[config.mk]
export PLATFORM = asap7
export DESIGN_NAME = adder_bist
export DESIGN_NICKNAME = d
export VERILOG_FILES = /design/src/rtl/adder_bist.sv
export SDC_FILE = /design/constraint.sdc
export NUM_CORES = 1
export LEC_CHECK = 0
export BUFFER_PORTS_ARGS = -buffer_cell BUFx4_ASAP7_75t_R
export CAP_MARGIN = 10
export CORE_UTILIZATION = 54
export CORNER = WC
export CTS_CLUSTER_SIZE = 40
export DETAILED_ROUTE_END_ITERATION = 7
export PLACE_DENSITY_LB_ADDON = 0.2
export SYNTH_ARGS = -nofsm -noshare
export SYNTH_HDL_FRONTEND = slang
export SYNTH_SLANG_ARGS = --single-unit
[constraint.sdc]
# times in ps, capacitances in fF
create_clock -name clk -period 750 [get_ports clk]
set_input_delay 112.5 -clock clk [delete_from_list [all_inputs] [get_ports clk]]
set_output_delay 112.5 -clock clk [all_outputs]
set_load 0.5 [all_outputs]
[src/rtl/adder_bist.sv]
// adder_bist
// Built-in self-test controller for a 32-bit adder. It generates
// pseudo-random operands with a Galois LFSR and drives them onto the adder
// inputs. After a settle window it checks the adder result against a
// full-width reference sum. A run stops at the first mismatch or after
// N_VECTORS good vectors. The operands and result of the first failing
// vector are kept for inspection.
//
// Parameters
//   N_VECTORS : vectors per run (1 .. 2^32-1)
//   SEED      : LFSR seed, a zero seed is promoted to 1
//   SETTLE    : cycles between operand update and comparison (>= 1)
//
// Ports
//   clk, rst              : clock, synchronous active-high reset
//   start                 : launches a run from IDLE or DONE
//   dut_a, dut_b, dut_cin : registered stimulus to the adder under test
//   dut_sum, dut_cout     : result returned by the adder under test
//   busy, done, pass      : run status
//   vec_count             : vectors that matched in the current run
//   fail_a, fail_b, fail_cin, fail_sum, fail_cout : first failing vector
module adder_bist #(
  parameter logic [31:0] N_VECTORS = 32'd10000,
  parameter logic [31:0] SEED      = 32'h0000_0001,
  parameter int unsigned SETTLE    = 4
) (
  input  logic        clk,
  input  logic        rst,
  input  logic        start,
  output logic [31:0] dut_a,
  output logic [31:0] dut_b,
  output logic        dut_cin,
  input  logic [31:0] dut_sum,
  input  logic        dut_cout,
  output logic        busy,
  output logic        done,
  output logic        pass,
  output logic [31:0] vec_count,
  output logic [31:0] fail_a,
  output logic [31:0] fail_b,
  output logic        fail_cin,
  output logic [31:0] fail_sum,
  output logic        fail_cout
);

  localparam logic [31:0] SEED_EFF    = (SEED == 32'd0) ? 32'd1 : SEED;
  localparam logic [31:0] POLY        = 32'h8020_0003;
  localparam logic [31:0] SETTLE_LAST = 32'(SETTLE - 1);

  typedef enum logic [2:0] {
    IDLE,
    GEN,
    SETTLING,
    CHECK,
    DONE
  } state_e;

  state_e      state_q, state_d;
  logic [31:0] lfsr_q, lfsr_d;
  logic [31:0] shadowA_q, shadowA_d;
  logic [31:0] shadowB_q, shadowB_d;
  logic [1:0]  genCnt_q, genCnt_d;
  logic [31:0] settleCnt_q, settleCnt_d;
  logic [31:0] dutA_q, dutA_d;
  logic [31:0] dutB_q, dutB_d;
  logic        dutCin_q, dutCin_d;
  logic [31:0] vecCount_q, vecCount_d;
  logic        pass_q, pass_d;
  logic [31:0] failA_q, failA_d;
  logic [31:0] failB_q, failB_d;
  logic        failCin_q, failCin_d;
  logic [31:0] failSum_q, failSum_d;
  logic        failCout_q, failCout_d;

  logic [31:0] lfsrNext;
  logic [32:0] refSum;
  logic [32:0] observed;
  logic [31:0] countInc;

  // Datapath helpers: the LFSR successor value, the 33-bit reference
  // sum of the operands currently held on the adder inputs, and the
  // adder's own 33-bit result to compare against.
  always_comb begin
    lfsrNext = {1'b0, lfsr_q[31:1]} ^ (lfsr_q[0] ? POLY : 32'd0);
    refSum   = {1'b0, dutA_q} + {1'b0, dutB_q} + {32'd0, dutCin_q};
    observed = {dut_cout, dut_sum};
    countInc = vecCount_q + 32'd1;
  end

  // Next-state and datapath update. Every register holds by default.
  // The operand shadows let A, B and Cin reach the adder on a single
  // edge, so the adder inputs never change during the settle and check
  // window.
  always_comb begin
    state_d     = state_q;
    lfsr_d      = lfsr_q;
    shadowA_d   = shadowA_q;
    shadowB_d   = shadowB_q;
    genCnt_d    = genCnt_q;
    settleCnt_d = settleCnt_q;
    dutA_d      = dutA_q;
    dutB_d      = dutB_q;
    dutCin_d    = dutCin_q;
    vecCount_d  = vecCount_q;
    pass_d      = pass_q;
    failA_d     = failA_q;
    failB_d     = failB_q;
    failCin_d   = failCin_q;
    failSum_d   = failSum_q;
    failCout_d  = failCout_q;
    busy        = 1'b0;
    done        = 1'b0;

    case (state_q)
      IDLE, DONE: begin
        done = (state_q == DONE);
        if (start) begin
          lfsr_d     = SEED_EFF;
          vecCount_d = 32'd0;
          pass_d     = 1'b0;
          failA_d    = 32'd0;
          failB_d    = 32'd0;
          failCin_d  = 1'b0;
          failSum_d  = 32'd0;
          failCout_d = 1'b0;
          genCnt_d   = 2'd0;
          state_d    = GEN;
        end
      end
      GEN: begin
        busy   = 1'b1;
        lfsr_d = lfsrNext;
        case (genCnt_q)
          2'd0: begin
            shadowA_d = lfsrNext;
            genCnt_d  = 2'd1;
          end
          2'd1: begin
            shadowB_d = lfsrNext;
            genCnt_d  = 2'd2;
          end
          default: begin
            dutA_d      = shadowA_q;
            dutB_d      = shadowB_q;
            dutCin_d    = lfsrNext[0];
            genCnt_d    = 2'd0;
            settleCnt_d = 32'd0;
            state_d     = SETTLING;
          end
        endcase
      end
      SETTLING: begin
        busy = 1'b1;
        if (settleCnt_q == SETTLE_LAST) begin
          state_d = CHECK;
        end else begin
          settleCnt_d = settleCnt_q + 32'd1;
        end
      end
      CHECK: begin
        busy = 1'b1;
        if (observed == refSum) begin
          vecCount_d = countInc;
          if (countInc == N_VECTORS) begin
            pass_d  = 1'b1;
            state_d = DONE;
          end else begin
            genCnt_d = 2'd0;
            state_d  = GEN;
          end
        end else begin
          failA_d    = dutA_q;
          failB_d    = dutB_q;
          failCin_d  = dutCin_q;
          failSum_d  = dut_sum;
          failCout_d = dut_cout;
          pass_d     = 1'b0;
          state_d    = DONE;
        end
      end
      default: begin
        state_d = IDLE;
      end
    endcase
  end

  // State register. Reset wins over everything and returns every
  // output to zero while reloading the LFSR with the seed.
  always_ff @(posedge clk) begin
    if (rst) begin
      state_q     <= IDLE;
      lfsr_q      <= SEED_EFF;
      shadowA_q   <= 32'd0;
      shadowB_q   <= 32'd0;
      genCnt_q    <= 2'd0;
      settleCnt_q <= 32'd0;
      dutA_q      <= 32'd0;
      dutB_q      <= 32'd0;
      dutCin_q    <= 1'b0;
      vecCount_q  <= 32'd0;
      pass_q      <= 1'b0;
      failA_q     <= 32'd0;
      failB_q     <= 32'd0;
      failCin_q   <= 1'b0;
      failSum_q   <= 32'd0;
      failCout_q  <= 1'b0;
    end else begin
      state_q     <= state_d;
      lfsr_q      <= lfsr_d;
      shadowA_q   <= shadowA_d;
      shadowB_q   <= shadowB_d;
      genCnt_q    <= genCnt_d;
      settleCnt_q <= settleCnt_d;
      dutA_q      <= dutA_d;
      dutB_q      <= dutB_d;
      dutCin_q    <= dutCin_d;
      vecCount_q  <= vecCount_d;
      pass_q      <= pass_d;
      failA_q     <= failA_d;
      failB_q     <= failB_d;
      failCin_q   <= failCin_d;
      failSum_q   <= failSum_d;
      failCout_q  <= failCout_d;
    end
  end

  assign dut_a     = dutA_q;
  assign dut_b     = dutB_q;
  assign dut_cin   = dutCin_q;
  assign pass      = pass_q;
  assign vec_count = vecCount_q;
  assign fail_a    = failA_q;
  assign fail_b    = failB_q;
  assign fail_cin  = failCin_q;
  assign fail_sum  = failSum_q;
  assign fail_cout = failCout_q;

endmodule

[asap7_excerpts/config.mk]
# From asap7/config.mk (excerpt)
# A value set with ?= is a default, which the design's own settings replace.
export DONT_USE_CELLS          = *x1p*_ASAP7* *xp*_ASAP7*
export DONT_USE_CELLS          += SDF* ICG*
export MIN_ROUTING_LAYER       ?= M2
export MIN_CLK_ROUTING_LAYER   ?= M4
export MAX_ROUTING_LAYER       ?= M7
[asap7_excerpts/tech.lef]
# From asap7/lef/asap7_tech_1x_201209.lef (excerpt)
LAYER M1
  TYPE ROUTING ;
  DIRECTION VERTICAL ;
  PITCH 0.036 ;
  WIDTH 0.018 ;
END M1
LAYER M2
  TYPE ROUTING ;
  DIRECTION HORIZONTAL ;
  WIDTH 0.018 ;
  PITCH 0.045 0.036 ;
END M2
LAYER M3
  TYPE ROUTING ;
  DIRECTION VERTICAL ;
  PITCH 0.036 ;
  WIDTH 0.018 ;
END M3
LAYER M4
  TYPE ROUTING ;
  DIRECTION HORIZONTAL ;
  PITCH 0.048 ;
  WIDTH 0.024 ;
END M4
LAYER M5
  TYPE ROUTING ;
  DIRECTION VERTICAL ;
  PITCH 0.048 ;
  WIDTH 0.024 ;
END M5
LAYER M6
  TYPE ROUTING ;
  DIRECTION HORIZONTAL ;
  PITCH 0.064 ;
  WIDTH 0.032 ;
END M6
LAYER M7
  TYPE ROUTING ;
  DIRECTION VERTICAL ;
  PITCH 0.064 ;
  WIDTH 0.032 ;
  TYPE ROUTING ;
  DIRECTION VERTICAL ;
END M7
# From asap7/lef/asap7sc7p5t_28_R_1x_220121a.lef (excerpt)
SITE asap7sc7p5t
  CLASS CORE ;
  SIZE 0.054 BY 0.270 ;
END asap7sc7p5t
[asap7_excerpts/setRC.tcl]
# From asap7/setRC.tcl (excerpt)
# Resistance in kohm and capacitance in fF, per um of wire. Final timing uses extracted values instead.
set_layer_rc -layer M2 -resistance 4.62311E-02 -capacitance 1.84542E-01
set_layer_rc -layer M3 -resistance 3.63251E-02 -capacitance 1.53955E-01
set_layer_rc -layer M4 -resistance 2.03083E-02 -capacitance 1.89434E-01
set_layer_rc -layer M5 -resistance 1.93005E-02 -capacitance 1.71593E-01
set_layer_rc -layer M6 -resistance 1.18619E-02 -capacitance 1.76146E-01
set_layer_rc -layer M7 -resistance 1.25311E-02 -capacitance 1.47030E-01
set_wire_rc -signal -resistance 3.23151E-02 -capacitance 1.73323E-01
set_wire_rc -clock -resistance 5.13971E-02 -capacitance 1.44549E-01
[asap7_excerpts/cells.lib]
/* An excerpt, not the whole library; the values are those that the flow read. Cells: for some kinds
   of gate, the type with the most total area after synthesis of run 1. Some cells of the worst
   setup path after synthesis of run 1 are included. Delay tables are given for some arcs of that
   path, cut to the rows and columns near its slews and loads. Of an arc's conditions, only those
   that set its delay on the path are kept. Units and nominal conditions, the same in each file, are
   given once. Everything else is left out. */
/* asap7/lib/NLDM/asap7sc7p5t_INVBUF_RVT_SS_nldm_220122.lib.gz */
library (asap7sc7p5t_INVBUF_RVT_SS_nldm_211120) {
  delay_model : table_lookup;
  capacitive_load_unit (1,ff);
  leakage_power_unit : "1pW";
  time_unit : "1ps";
  voltage_unit : "1V";
  nom_temperature : 100;
  nom_voltage : 0.63;
  operating_conditions (PVT_0P63V_100C) {
    process : 1;
    temperature : 100;
    voltage : 0.63;
  }
  lu_table_template (delay_template_7x7_x1) {
    variable_1 : input_net_transition;
    variable_2 : total_output_net_capacitance;
  }
  cell (BUFx2_ASAP7_75t_R) {
    area : 0.0729;
    leakage_power () {
      value : 1885.9;
    }
    pin (Y) {
      direction : output;
      function : "A";
    }
    pin (A) {
      direction : input;
      capacitance : 0.5065;
      rise_capacitance : 0.5065;
      fall_capacitance : 0.506375;
    }
  }
  cell (BUFx3_ASAP7_75t_R) {
    area : 0.08748;
    pin (Y) {
      direction : output;
      function : "A";
      timing () {
        related_pin : "A";
        timing_sense : positive_unate;
        timing_type : combinational;
        cell_fall (delay_template_7x7_x1) {
          index_1 ("10, 20, 40");
          index_2 ("2.88, 5.76, 11.52");
          values ( \
            "29.8185, 35.4588, 45.4512", \
            "33.4763, 39.1304, 49.1311", \
            "40.4033, 46.0787, 56.0753" \
          );
        }
      }
    }
    pin (A) {
      direction : input;
      capacitance : 0.587707;
      rise_capacitance : 0.587656;
      fall_capacitance : 0.587707;
    }
  }
}
/* asap7/lib/NLDM/asap7sc7p5t_OA_RVT_SS_nldm_211120.lib.gz */
library (asap7sc7p5t_OA_RVT_SS_nldm_211120) {
  cell (OA211x2_ASAP7_75t_R) {
    area : 0.11664;
    leakage_power () {
      value : 2244.72;
    }
    pin (Y) {
      direction : output;
      function : "(A1 * B * C) + (A2 * B * C)";
    }
    pin (A1) {
      direction : input;
      capacitance : 0.452518;
      rise_capacitance : 0.450054;
      fall_capacitance : 0.452518;
    }
    pin (A2) {
      direction : input;
      capacitance : 0.481403;
      rise_capacitance : 0.481403;
      fall_capacitance : 0.480953;
    }
    pin (B) {
      direction : input;
      capacitance : 0.364942;
      rise_capacitance : 0.364942;
      fall_capacitance : 0.359935;
    }
    pin (C) {
      direction : input;
      capacitance : 0.375156;
      rise_capacitance : 0.375156;
      fall_capacitance : 0.368269;
    }
  }
}
/* asap7/lib/NLDM/asap7sc7p5t_SEQ_RVT_SS_nldm_220123.lib */
library (asap7sc7p5t_SEQ_RVT_SS_nldm_220123) {
  lu_table_template (delay_template_7x7) {
    variable_1 : input_net_transition;
    variable_2 : total_output_net_capacitance;
  }
  cell (DFFHQNx1_ASAP7_75t_R) {
    area : 0.2916;
    leakage_power () {
      value : 3148.24;
    }
    pin (QN) {
      direction : output;
      function : "IQN";
      timing () {
        related_pin : "CLK";
        timing_sense : non_unate;
        timing_type : rising_edge;
        cell_fall (delay_template_7x7) {
          index_1 ("5, 10");
          index_2 ("0.72, 1.44, 2.88");
          values ( \
            "68.9433, 77.2515, 90.3294", \
            "70.7562, 79.0601, 92.1511" \
          );
        }
      }
    }
    pin (CLK) {
      direction : input;
      capacitance : 0.446638;
      rise_capacitance : 0.446567;
      fall_capacitance : 0.446638;
    }
    pin (D) {
      direction : input;
      capacitance : 0.524726;
      rise_capacitance : 0.524726;
      fall_capacitance : 0.518657;
    }
    ff (IQN,IQNN) {
      clocked_on : "CLK";
      next_state : "!D";
    }
  }
}
/* asap7/lib/NLDM/asap7sc7p5t_SIMPLE_RVT_SS_nldm_211120.lib.gz */
library (asap7sc7p5t_SIMPLE_RVT_SS_nldm_211120) {
  lu_table_template (delay_template_7x7_x1) {
    variable_1 : input_net_transition;
    variable_2 : total_output_net_capacitance;
  }
  cell (AND2x2_ASAP7_75t_R) {
    area : 0.08748;
    pin (Y) {
      direction : output;
      function : "(A * B)";
      timing () {
        related_pin : "B";
        timing_sense : positive_unate;
        timing_type : combinational;
        cell_rise (delay_template_7x7_x1) {
          index_1 ("10, 20");
          index_2 ("1.44, 2.88, 5.76");
          values ( \
            "29.6422, 35.3243, 45.3045", \
            "32.8624, 38.5289, 48.544" \
          );
        }
      }
    }
    pin (A) {
      direction : input;
      capacitance : 0.447496;
      rise_capacitance : 0.447496;
      fall_capacitance : 0.437154;
    }
    pin (B) {
      direction : input;
      capacitance : 0.490388;
      rise_capacitance : 0.489888;
      fall_capacitance : 0.490388;
    }
  }
  cell (FAx1_ASAP7_75t_R) {
    area : 0.20412;
    pin (CON) {
      direction : output;
      function : "(!A * !B) + (!A * !CI) + (!B * !CI)";
      timing () {
        related_pin : "CI";
        timing_sense : negative_unate;
        timing_type : combinational;
        when : "(A * !B)";
        cell_fall (delay_template_7x7_x1) {
          index_1 ("20, 40, 80");
          index_2 ("0.72, 1.44, 2.88, 5.76");
          values ( \
            "24.8813, 31.3667, 44.2687, 69.6948", \
            "31.6799, 38.2585, 50.8605, 76.6521", \
            "41.8858, 50.4605, 65.0699, 90.5809" \
          );
        }
      }
    }
    pin (SN) {
      direction : output;
      function : "(A * B * !CI) + (A * !B * CI) + (!A * B * CI) + (!A * !B * !CI)";
    }
    pin (A) {
      direction : input;
      capacitance : 1.68142;
      rise_capacitance : 1.68142;
      fall_capacitance : 1.67812;
    }
    pin (B) {
      direction : input;
      capacitance : 1.83977;
      rise_capacitance : 1.83875;
      fall_capacitance : 1.83977;
    }
    pin (CI) {
      direction : input;
      capacitance : 1.3961;
      rise_capacitance : 1.3915;
      fall_capacitance : 1.3961;
    }
  }
  cell (NAND2x1_ASAP7_75t_R) {
    area : 0.08748;
    leakage_power () {
      value : 1019.9;
    }
    pin (Y) {
      direction : output;
      function : "(!A) + (!B)";
    }
    pin (A) {
      direction : input;
      capacitance : 0.924899;
      rise_capacitance : 0.924899;
      fall_capacitance : 0.89242;
    }
    pin (B) {
      direction : input;
      capacitance : 0.924444;
      rise_capacitance : 0.924352;
      fall_capacitance : 0.924444;
    }
  }
  cell (OR4x1_ASAP7_75t_R) {
    area : 0.10206;
    leakage_power () {
      value : 1032.95;
    }
    pin (Y) {
      direction : output;
      function : "(A) + (B) + (C) + (D)";
    }
    pin (A) {
      direction : input;
      capacitance : 0.553988;
      rise_capacitance : 0.553988;
      fall_capacitance : 0.55117;
    }
    pin (B) {
      direction : input;
      capacitance : 0.50988;
      rise_capacitance : 0.503481;
      fall_capacitance : 0.50988;
    }
    pin (C) {
      direction : input;
      capacitance : 0.505853;
      rise_capacitance : 0.497947;
      fall_capacitance : 0.505853;
    }
    pin (D) {
      direction : input;
      capacitance : 0.524946;
      rise_capacitance : 0.515291;
      fall_capacitance : 0.524946;
    }
  }
}
======== Word level (Yosys, flattened, before mapping) ========
Index checks and enable logic that the tools add are counted.
word-level totals
  register bits after elaboration ......... 329
  output and inout bits ................... 198
  logic and storage cells ................. 93
operators by class
  $add $sub $neg .......................... 4
  equality and inequality tests ........... 16
  mux-type cells .......................... 36
  bitwise gates (word level) .............. 2
  reductions and logical operators ........ 19
operator list
  kind                   count
  $pmux 32 s2            6
  $mux 32                9
  $add 32x1->32 const B  2
  $add 32x32->33         1
  $add 33x1->33          1
  $eq 33x33->1           1
  $eq 32x14->1 const B   1
  $eq 32x2->1 const B    1
  $xor 31x32->32         1
  $mux 3                 5
  $reduce_and 3->1       5
  $ne 2x2->1 const B     7
  $pmux 3 s4             1
  $reduce_and 2->1       4
  $mux 1                 7
  $eq 3x2->1 const B     2
  $mux 2                 3
  $pmux 1 s2             3
  $pmux 2 s3             1
  $reduce_bool 2->1      3
  $pmux 2 s2             1
  $reduce_and 4->1       1
  $reduce_or 2->1        2
  $eq 3x1->1 const B     1
  other kinds (8)        8

======== Logic depth before layout (Yosys ltp) ========
Gate-level depths: netlist of run 1.
  depth after elaboration ................. 5
  gate-level depth with buffers ........... 19

======== Worst setup path after synthesis of run 1 ========
OpenSTA, ideal clock, no wires.
  path type ............................... register to register
  start point ............................. register dutB_q[0] (netlist: dut_b[0])
  end point ............................... register failA_q[11] (netlist: fail_a[11])
  setup time .............................. 30.0 ps
  arrival time ............................ 840.5 ps
  required time ........................... 720.0 ps
  path slack .............................. -120.5 ps
  stages on the path, launching flop included .. 19
  cells stage by stage .................... DFFHQNx1 > INVx1 > FAx1 > INVx1 > FAx1 > MAJx2 > MAJx2 > OA211x2 > BUFx3 > XNOR2x2 > AND2x2 > AND4x1 > AND5x1 > AND5x2 > AOI21x1 > BUFx6f > BUFx2 > OR4x1 > OAI21x1
between the ends
  longest elaborated chain between the ends .. 5
ends and longest elaborated chain
  element                            RTL line  RTL
  start, declared                    65        logic [31:0] dutB_q, dutB_d;
  start signal, assigned             215       dutB_q <= dutB_d;
  $add 32x32->33                     85        refSum = {1'b0, dutA_q} + {1'b0, dutB_q} + {32'd0, dutCin_q};
  $add 33x1->33                      85
  $eq 33x33->1                       162       if (observed == refSum) begin
  $ne 2x2->1 (no source line)        n/a
  $reduce_and 3->1 (no source line)  n/a
  end signal, assigned               219       failA_q <= failA_d;
  end, declared                      69        logic [31:0] failA_q, failA_d;
No other way between the ends.
A chain may end at the register's enable or synchronous reset.

======== Worst setup path in the final report of run 1 ========
  start point ............................. register dutB_q[0] (netlist: dut_b[0])
  end point ............................... register failB_q[20] (netlist: fail_b[20])
between the ends
  longest elaborated chain between the ends .. 5
ends and longest elaborated chain
  element                            RTL line  RTL
  $add 32x32->33                     85
  $add 33x1->33                      85
  $eq 33x33->1                       162
  $ne 2x2->1 (no source line)        n/a
  $reduce_and 3->1 (no source line)  n/a
  end signal, assigned               220       failB_q <= failB_d;
  end, declared                      70        logic [31:0] failB_q, failB_d;
No other way between the ends.

======== The excerpt's cells in the synthesized netlist of run 1 ========
instances and area
  cell type                      count  area of all instances (um2)
  DFFHQNx1                       329    95.936
  BUFx2                          286    20.849
  OA211x2                        157    18.312
  NAND2x1                        186    16.271
  OR4x1                          139    14.186
  AND2x2                         72     6.299
  BUFx3                          14     1.225
  FAx1                           2      0.408
  types not in the excerpt (30)  1,101  106.857
  all cells                      2,286  280.344

======== Worst setup path after synthesis of run 1, arc by arc ========
OpenSTA, ideal clock, no wires.
launch
  path type ............................... register to register
  launch clock arrival .................... 0.0 ps
arcs
  cell type  arc        edges         input transition (ps)  output load (fF)  arc delay (ps)
  DFFHQNx1   CLK -> QN  rise -> fall  0.0                    1.13              71.8
  INVx1      A -> Y     fall -> rise  36.0                   2.79              34.7
  FAx1       B -> CON   rise -> fall  47.2                   1.46              43.0
  INVx1      A -> Y     fall -> rise  50.8                   1.39              28.8
  FAx1       CI -> CON  rise -> fall  34.0                   1.77              39.1
  MAJx2      C -> Y     fall -> fall  56.4                   0.88              52.4
  MAJx2      C -> Y     fall -> fall  17.4                   4.03              53.8
  OA211x2    A1 -> Y    fall -> fall  32.7                   0.59              51.6
  BUFx3      A -> Y     fall -> fall  20.1                   4.78              37.2
  XNOR2x2    A -> Y     fall -> rise  23.3                   0.49              44.7
  AND2x2     B -> Y     rise -> rise  13.4                   1.10              29.4
  AND4x1     A -> Y     rise -> rise  16.2                   0.43              39.1
  AND5x1     C -> Y     rise -> rise  19.1                   0.88              60.7
  AND5x2     D -> Y     rise -> rise  27.7                   2.72              67.8
  AOI21x1    A2 -> Y    rise -> fall  34.4                   2.58              26.7
  BUFx6f     A -> Y     fall -> fall  34.3                   5.68              37.0
  BUFx2      A -> Y     fall -> fall  17.3                   5.25              43.1
  OR4x1      D -> Y     fall -> fall  33.1                   1.17              65.7
  OAI21x1    B -> Y     fall -> rise  27.2                   0.52              13.7
end of the path
  arrival time ............................ 840.5 ps
  required time ........................... 720.0 ps
  path slack .............................. -120.5 ps

==> run metrics, run 1 <==
placed cell areas=305 µm²; worst slew pin tran=270 ps; leakage power=4940 nW; # setup viols final=135; Max-Cap Viols=0; Syn Nets=2324; IO Pins=234; CP Max Fanout=9; slowest CP cell=DFFHQNx1; die area=614 µm²; area share of the largest cell type after synthesis=0.342; worst slack, placed=-108 ps; Mapped Cells=2286; CP Launch Type=register; port bufs=233; ANT cells=0; routed wire length=6.61 mm; first-pass GRT wire length=10.0 mm; Area Growth Syn to Fin=13.4%; M3 wire length=2.99 mm; GR Overflow Total=0; CP Cell Sequence=INVx2 > FAx1 > INVx1 > FAx1 > MAJx2 > MAJx2 > OA211x2 > OA21x2 > OA211x2 > OR3x1 > AND5x1 > AND5x2 > AOI21x1 > NOR2x2 > BUFx6f > BUFx12f > OAI21x1; clock-pin slew on the worst setup and hold paths=29 ps; Peak VDD IR=1.67 mV; GP Congestion=0.606; total power=0.932 mW; crit end category=register; PwrDens=2930 nW/µm²; H-tree depth=1; yosys warns=1; share of layout cells above drive strength 1=0.399; Hold Buf Count CTS=0; CTS max path bufs=3; Worst path max stage delay=86 ps; sequential share of the synthesized area=0.342; Avg WL per Cell=2.50 µm; largest net degree at the start of global routing=101; total negative slack=-10969 ps; Synth area leaders=DFFHQNx1 (34%), BUFx2 (7.4%), OA211x2 (6.5%); # clock sinks=329; Worst Hold Class=in2reg; mapped cell area=280 µm²; WS Path Type=reg2reg; crit path buf inv count=4; die extent in x=24.8 µm; post-synthesis register bit count=329; Fin. Hold Viols=0; number of buffers created by CTS=20; DRC=0; status=finished, violations left; Clk Latency, worst-skew pair=131 ps; CP Data Required Time=850 ps; Initial Util=0.544; Top Family by Delay on Critical Path=compound AO/OA/AOI/OAI gates; unique cell type count in the Yosys netlist=38; M4 WL=759 µm; worst setup margin=-95.9 ps; Main synth FF type=DFFHQNx1; Die Span Y=24.8 µm; worst rel slew slack=0.158; Post-Route Skew=14.2 ps; syn_area_per_cell=0.123 µm²; DR iter-0 viols=767; top cell type by total area after synthesis=DFFHQNx1; DP HPWL=5.09 mm; M2 wire length=2.66 mm; Slew Viols, Final=0; final period demand of the worst path=846 ps; final worst path period share=1.13; via count=20851; DRT antenna net count=0; CTS root buf=BUFx8; gr usage total=0.126; crit path DAT=946 ps; # fillers=2674; DR vias/cell=7.87; 1st-pass router iterations=4; RSZ-0062 raised after global routing=yes; Core Region=516 µm²; site row count=84; CTS tree=built; Final nets=2506; fin area=318 µm²; violated checks=setup timing; ys async rst share=0; vias in the first global route=18487; maximum clock rate=1.18 GHz
[cell usage in the layout (no fill, tap or decap), types with 6 or more instances in the layout]
cell,count
BUFx4,232
XNOR2x2,75
NAND2x1,185
AO221x1,7
AND2x2,70
BUFx12f,11
AND4x1,34
AO21x1,43
NOR2x1,34
OA22x2,16
BUFx6f,29
DFFHQNx1,329
OR5x1,8
OR3x1,162
AOI21x1,27
MAJx2,16
OR4x1,139
INVx1,278
AND3x1,42
OAI21x1,116
XOR2x2,43
BUFx2,166
NAND3x1,6
OAI22x1,40
BUFx16f,18
XNOR2x1,8
OA211x2,157
AND5x1,14
BUFx3,25
AOI211x1,7
OA21x2,44
OR2x2,51
[cell type report]
class / instances / area (µm²) / share of cell area
Inverter: 282 / 12.4 / 0.0391
Clock inverter: 3 / 1.08 / 0.00340
Clock buffer: 33 / 8.19 / 0.0258
Timing Repair Buffer: 465 / 45.5 / 0.143
Tap cell: 168 / 4.90 / 0.0154
Sequential cell: 329 / 95.9 / 0.302
Multi-Input combinational cell: 1370 / 150 / 0.471
[metrics by stage]
| stage | hold slack, ps | std cells | utilization |
|---|---|---|---|
| floorplan | 91.3 | 2286 | - |
| global placement | 92.9 | 2597 | 0.591 |
| detailed placement | 93.3 | 2597 | 0.591 |
| CTS | 38.0 | 2649 | 0.616 |
| global route | 39.9 | 2650 | 0.616 |
| finish | 42.6 | 2650 | 0.616 |
[logic make-up after synthesis]
family | after synthesis | synth area share
AO/OA/AOI/OAI | 472 | 0.201
AND/OR/NAND/NOR | 754 | 0.250
buffers and inverters | 587 | 0.125
flip-flops | 329 | 0.342
adder cells (fa/ha/maj) | 18 | 0.00895
XOR/XNOR | 126 | 0.0725
[worst min-delay path, stage by stage]
cell,delay [ps]
BUFx8,39
OR4x1,32
OAI21x1,12
[final timing paths]
kind              depth (start not counted)  slack (ps)                        end                      start
setup / recovery                         17         -96    fail_b[20]$_SDFFE_PP0P_      dut_b[0]$_SDFFE_PP0P_
hold reg to reg                           2          93  fail_sum[12]$_SDFFE_PP0P_  fail_sum[12]$_SDFFE_PP0P_
hold / removal                            3          43    fail_a[16]$_SDFFE_PP0P_                        rst
setup reg to reg                         17         -96    fail_b[20]$_SDFFE_PP0P_      dut_b[0]$_SDFFE_PP0P_
[timing repair]
item,CTS,global route
setup buffers,9,1
endpoints found under the setup margin,135,135
pin swaps,82,4
endpoints found under the hold margin,0,0
cloned,7,0
gates resized for setup,54,5
[state kept, by name (all words and copies together), names as in the netlist]
name / cells
dut_a: 32
dut_b: 32
dut_cin: 1
fail_a: 32
fail_b: 32
fail_cin: 1
fail_cout: 1
fail_sum: 32
genCnt_q: 2
lfsr_q: 32
pass: 1
settleCnt_q: 32
shadowA_q: 32
shadowB_q: 32
state_q: 3
vec_count: 32
[layer usage]
metal,part of all wire,track usage,vias up
M2,0.40,0.329,11315
M3,0.45,0.234,1342
M1,-,-,7999
M6,0,0,0
M4,0.11,0.0249,195
M7,0,0,-
M5,0.029,0.0257,0
[where the power goes]
group	internal [mW]	switching [mW]
clock	0.180	0.147
combinational	0.0660	0.0844
sequential	0.436	0.0136
total	0.683	0.245
[synthesized netlist by cell type, types with 16 or more instances]
cell type	n
NOR2x1	35
OAI22x1	40
NAND2x1	186
AND4x1	34
OA21x2	44
OR2x2	51
MAJx2	16
BUFx2	286
OA22x2	16
OAI21x1	116
XNOR2x2	75
OR4x1	139
AO21x1	44
AND3x1	42
OR3x1	162
DFFHQNx1	329
OA211x2	157
INVx1	282
AOI21x1	27
AND2x2	72
XOR2x2	43
Power figures use the tool's default switching activity.
==> inputs of run 2 (changes only) <==
CAP_MARGIN = 20   (was 10)
CORE_UTILIZATION = 30   (was 54)
==> run metrics, run 2 (synthesized netlist as in run 1, its figures left out) <==
Post-Route Skew=12.4 ps; GRT busiest layer=M2; 1st-pass router iterations=4; worst slew pin tran=265 ps; # setup viols final=135; die area=1060 µm²; slowest CP cell=DFFHQNx1; IO Pins=234; Final Util=0.348; port bufs=233; maximum clock rate=1.19 GHz; leading cell type in the layout, fill and taps excluded=DFFHQNx1; CP Data Required Time=849 ps; site row count=112; Initial Util=0.304; DRC=0; status=finished, violations left; worst slack, placed=-103 ps; Comb power frac=0.160; M2 Usage GRT=0.210; Top Family by Delay on Critical Path=compound AO/OA/AOI/OAI gates; # clock sinks=329; DRT antenna net count=0; routed wire length=7.52 mm; Slew Viols, Final=0; most frequent cells in the layout=DFFHQNx1 (329), INVx1 (278), BUFx4 (233); R2R setup slack=-90 ps; CTS root buf=BUFx8; Clk Latency, worst-skew pair=130 ps; gr usage total=0.0821; final period demand of the worst path=840 ps; DR vias/cell=7.39; GP Congestion=0.571; Net Sw Frac=0.260; DP HPWL=5.87 mm; CP Max Fanout=25; P_sw=0.242 mW; first-pass GRT wire length=11.1 mm; Worst Hold Class=in2reg; crit path DAT=940 ps; WS Path Type=reg2reg; GR Overflow Total=0; CP Launch Type=register; leakage power=4950 nW; largest net degree at the start of global routing=91; number of buffers created by CTS=21; share of layout cells above drive strength 1=0.405; CP Cell Sequence=INVx2 > FAx1 > BUFx2 > MAJx2 > MAJx2 > OA22x2 > OA211x2 > OA31x2 > XNOR2x2 > AND5x1 > AND5x2 > AOI21x1 > BUFx6f > BUFx12f > OR4x1 > OAI21x1; clock-pin slew on the worst setup and hold paths=21 ps; CTS max path bufs=3; ANT cells=0; Worst path max stage delay=86 ps; crit path buf inv count=4; die extent in x=32.6 µm; final worst path period share=1.12; DR iter-0 viols=492; cell internal pwr=0.685 mW; GR Layer Usage M3=0.154; Final nets=2531; Reg power frac=0.483; via count=20580; worst setup margin=-90.4 ps; crit end category=register; Avg WL per Cell=2.70 µm; RSZ-0062 raised after global routing=yes; Peak VDD IR=1.33 mV; M4 usage in global routing=0.0196; Core Region=923 µm²; worst rel slew slack=0.173; Area Growth Syn to Fin=14.5%; DP Cell Count=2734; vias in the first global route=18650; Finished Layout Cells=2785; PwrDens=2900 nW/µm²; violated checks=setup timing; CTS tree=built; Crit path top cell by count=MAJx2; H-tree depth=1; Max-Cap Viols=0; Die Span Y=32.6 µm; Clk pwr share=0.357; Fin. Hold Viols=0
## run 2: cell types whose count changed in the layout (fill, tap and decap cells not counted), sizes merged
| cell | delta |
|---|---|
| BUF | +24 |
| CKINVDC | -2 |
## run 2: tightest hold or removal path, cell delays in order
cell and delay (ps):
BUFx4 36, INVx1 12, OR3x1 23, OAI21x1 13
## run 2: per-stage QoR
| step | power, mW | instance area, µm² | setup TNS, ps | hold WS [ps] |
|---|---|---|---|---|
| floorplan | 0.595 | 282 | -9542 | 91.3 |
| CTS | 0.940 | 320 | -10510 | 38.6 |
| global route | 0.960 | 321 | -13919 | 39.9 |
| finish | 0.933 | 321 | -10712 | 46.7 |
| detailed placement | 0.611 | 309 | -12646 | 93.9 |
| global placement | 0.610 | 309 | -12260 | 93.3 |
## run 2: power groups by stage
| stage | combinational, mW | clock (mW) | sequential, mW |
|---|---|---|---|
| floorplan | 0.132 | 0 | 0.463 |
| detailed placement | 0.147 | 0 | 0.465 |
| global placement | 0.146 | 0 | 0.464 |
| finish | 0.149 | 0.333 | 0.451 |
| CTS | 0.150 | 0.339 | 0.451 |
| global route | 0.157 | 0.352 | 0.451 |
## run 2: repair_timing
item                                    4_1_cts  5_1_grt
endpoints found under the setup margin      135      135
gates cloned                                  5        1
pin swaps                                    56       21
gates resized for setup                      36       10
setup buffers                                 6        6
hold buffers                                  0        0
## run 2: final timing paths
check	from	endpoint	cells past startpoint
worst max register to register	dut_b[0]$_SDFFE_PP0P_	fail_b[22]$_SDFFE_PP0P_	16
worst max-delay path	dut_b[0]$_SDFFE_PP0P_	fail_b[22]$_SDFFE_PP0P_	16
worst min register to register	fail_b[6]$_SDFFE_PP0P_	fail_b[6]$_SDFFE_PP0P_	2
worst min-delay path	dut_sum[0]	fail_sum[0]$_SDFFE_PP0P_	4
## run 2: cell type report
cell class	count	area, µm²
fillers	4444	602
clock buffers	33	8.57
inverters	282	12.4
repair buffers	489	46.1
multi-input cells	1370	150
flip-flops and latches	329	95.9
clock inverters	1	0.321
well taps	281	8.19
## run 2: layer usage
metal / vias up / wire [µm]
M3: 932 / 3360
M4: 178 / 599
M5: 0 / 221
M1: 8049 / -
M2: 11421 / 3340
M6: 0 / 0
M7: - / 0
==> inputs of run 3 (changes only) <==
BUFFER_PORTS_ARGS = unset   (was -buffer_cell BUFx4_ASAP7_75t_R)
DONT_BUFFER_PORTS = 1   (was unset)
==> run metrics, run 3 (synthesized netlist as in run 1, its figures left out) <==
status=finished, violations left; violated checks=setup timing; Post-Route Skew=14.4 ps; RSZ-0062 raised after global routing=yes; crit end category=register; worst slew pin tran=275 ps; largest net degree at the start of global routing=174; R2R setup slack=-108 ps; leakage power=4200 nW; Slew Viols, Final=0; routed wire length=7.79 mm; Die Span Y=32.6 µm; CTS root buf=BUFx8; Worst Hold Class=in2reg; worst rel slew slack=0.139; WHS=9.13 ps; GP Congestion=0.585; number of buffers created by CTS=21; final period demand of the worst path=858 ps; CP Cell Sequence=INVx2 > FAx1 > INVx1 > FAx1 > MAJx2 > MAJx2 > OA211x2 > XNOR2x2 > AND2x4 > AND4x1 > AND5x1 > AND5x2 > AOI21x1 > BUFx6f > BUFx12f > BUFx12f > OR3x1 > OA211x2; DP HPWL=5.74 mm; # setup viols final=135; worst setup margin=-108 ps; WS Path Type=reg2reg; share of layout cells above drive strength 1=0.355; Initial Util=0.304; site row count=112; Max-Cap Viols=0; worst slack, placed=-125 ps; CTS max path bufs=3; CP Launch Type=register; leading cell type in the layout, fill and taps excluded=DFFHQNx1; total power=0.916 mW; Top Family by Delay on Critical Path=simple AND/OR/NAND/NOR gates; CP Data Required Time=876 ps; most frequent cells in the layout=DFFHQNx1 (329), INVx1 (278), BUFx2 (217); slowest CP cell=DFFHQNx1; Clk Latency, worst-skew pair=137 ps; Finished Layout Cells=2587; Avg WL per Cell=3.01 µm; crit path DAT=984 ps; DP Cell Count=2490; Worst path max stage delay=87 ps; H-tree depth=1; via count=20016; 1st-pass router iterations=4; GR Overflow Total=0; maximum clock rate=1.17 GHz; DRC=0; total negative slack=-12332 ps; DR vias/cell=7.74; final worst path period share=1.14; die area=1060 µm²; port bufs=0; PwrDens=3030 nW/µm²; Core Region=923 µm²; DRT antenna net count=0; gr usage total=0.0836; vias in the first global route=17700; ANT cells=0; CP Max Fanout=6; CTS tree=built; die extent in x=32.6 µm; Area Growth Syn to Fin=7.96%; Peak VDD IR=1.24 mV; clock-pin slew on the worst setup and hold paths=25 ps; Fin. Hold Viols=0; DR iter-0 viols=494; Final nets=2332; first-pass GRT wire length=11.1 mm; IO Pins=234; crit path buf inv count=5; # clock sinks=329
run 3: repair_timing:
item / CTS / global route
pin swaps: 82 / 26
endpoints found under the hold margin: 43 / 2
hold buffers: 23 / 1
setup buffers: 16 / 9
endpoints found under the setup margin: 135 / 136
cloned: 11 / 6
run 3: where the power goes:
part	internal [mW]	switching (mW)	total, mW
clock	0.160	0.153	0.313
sequential	0.436	0.0130	0.450
combinational	0.0667	0.0835	0.153
total	0.663	0.249	0.916
run 3: path summary, 6_finish.rpt:
check,from,to,cells past startpoint
setup reg to reg,dut_a[0]$_SDFFE_PP0P_,state_q[2]$_SDFFE_PP0P_,18
setup / recovery,dut_a[0]$_SDFFE_PP0P_,state_q[2]$_SDFFE_PP0P_,18
hold reg to reg,fail_sum[20]$_SDFFE_PP0P_,fail_sum[20]$_SDFFE_PP0P_,2
hold / removal,start,state_q[1]$_SDFFE_PP0P_,2
run 3: cell type report:
cell class	count	area (µm²)
Clock buffer	26	7.03
Clock inverter	9	1.04
Fill cell	4327	620
Inverter	282	12.4
Multi-Input combinational cell	1371	150
Sequential cell	329	95.9
Tap cell	281	8.19
Timing Repair Buffer	289	27.6
run 3: stage by stage:
step           area, µm²   util
5_1_grt              303  0.328
4_1_cts              300  0.325
3_3_place_gp         284  0.308
2_1_floorplan        282      -
3_5_place_dp         284  0.308
6_report             303  0.328
run 3: metal layers:
layer,track usage,wire length [µm],vias up
M1,-,-,7658
M2,0.204,3270,11218
M3,0.155,3460,930
M4,0.0312,769,198
M5,0.0190,282,12
M6,0.000348,4,0
M7,0,0,-
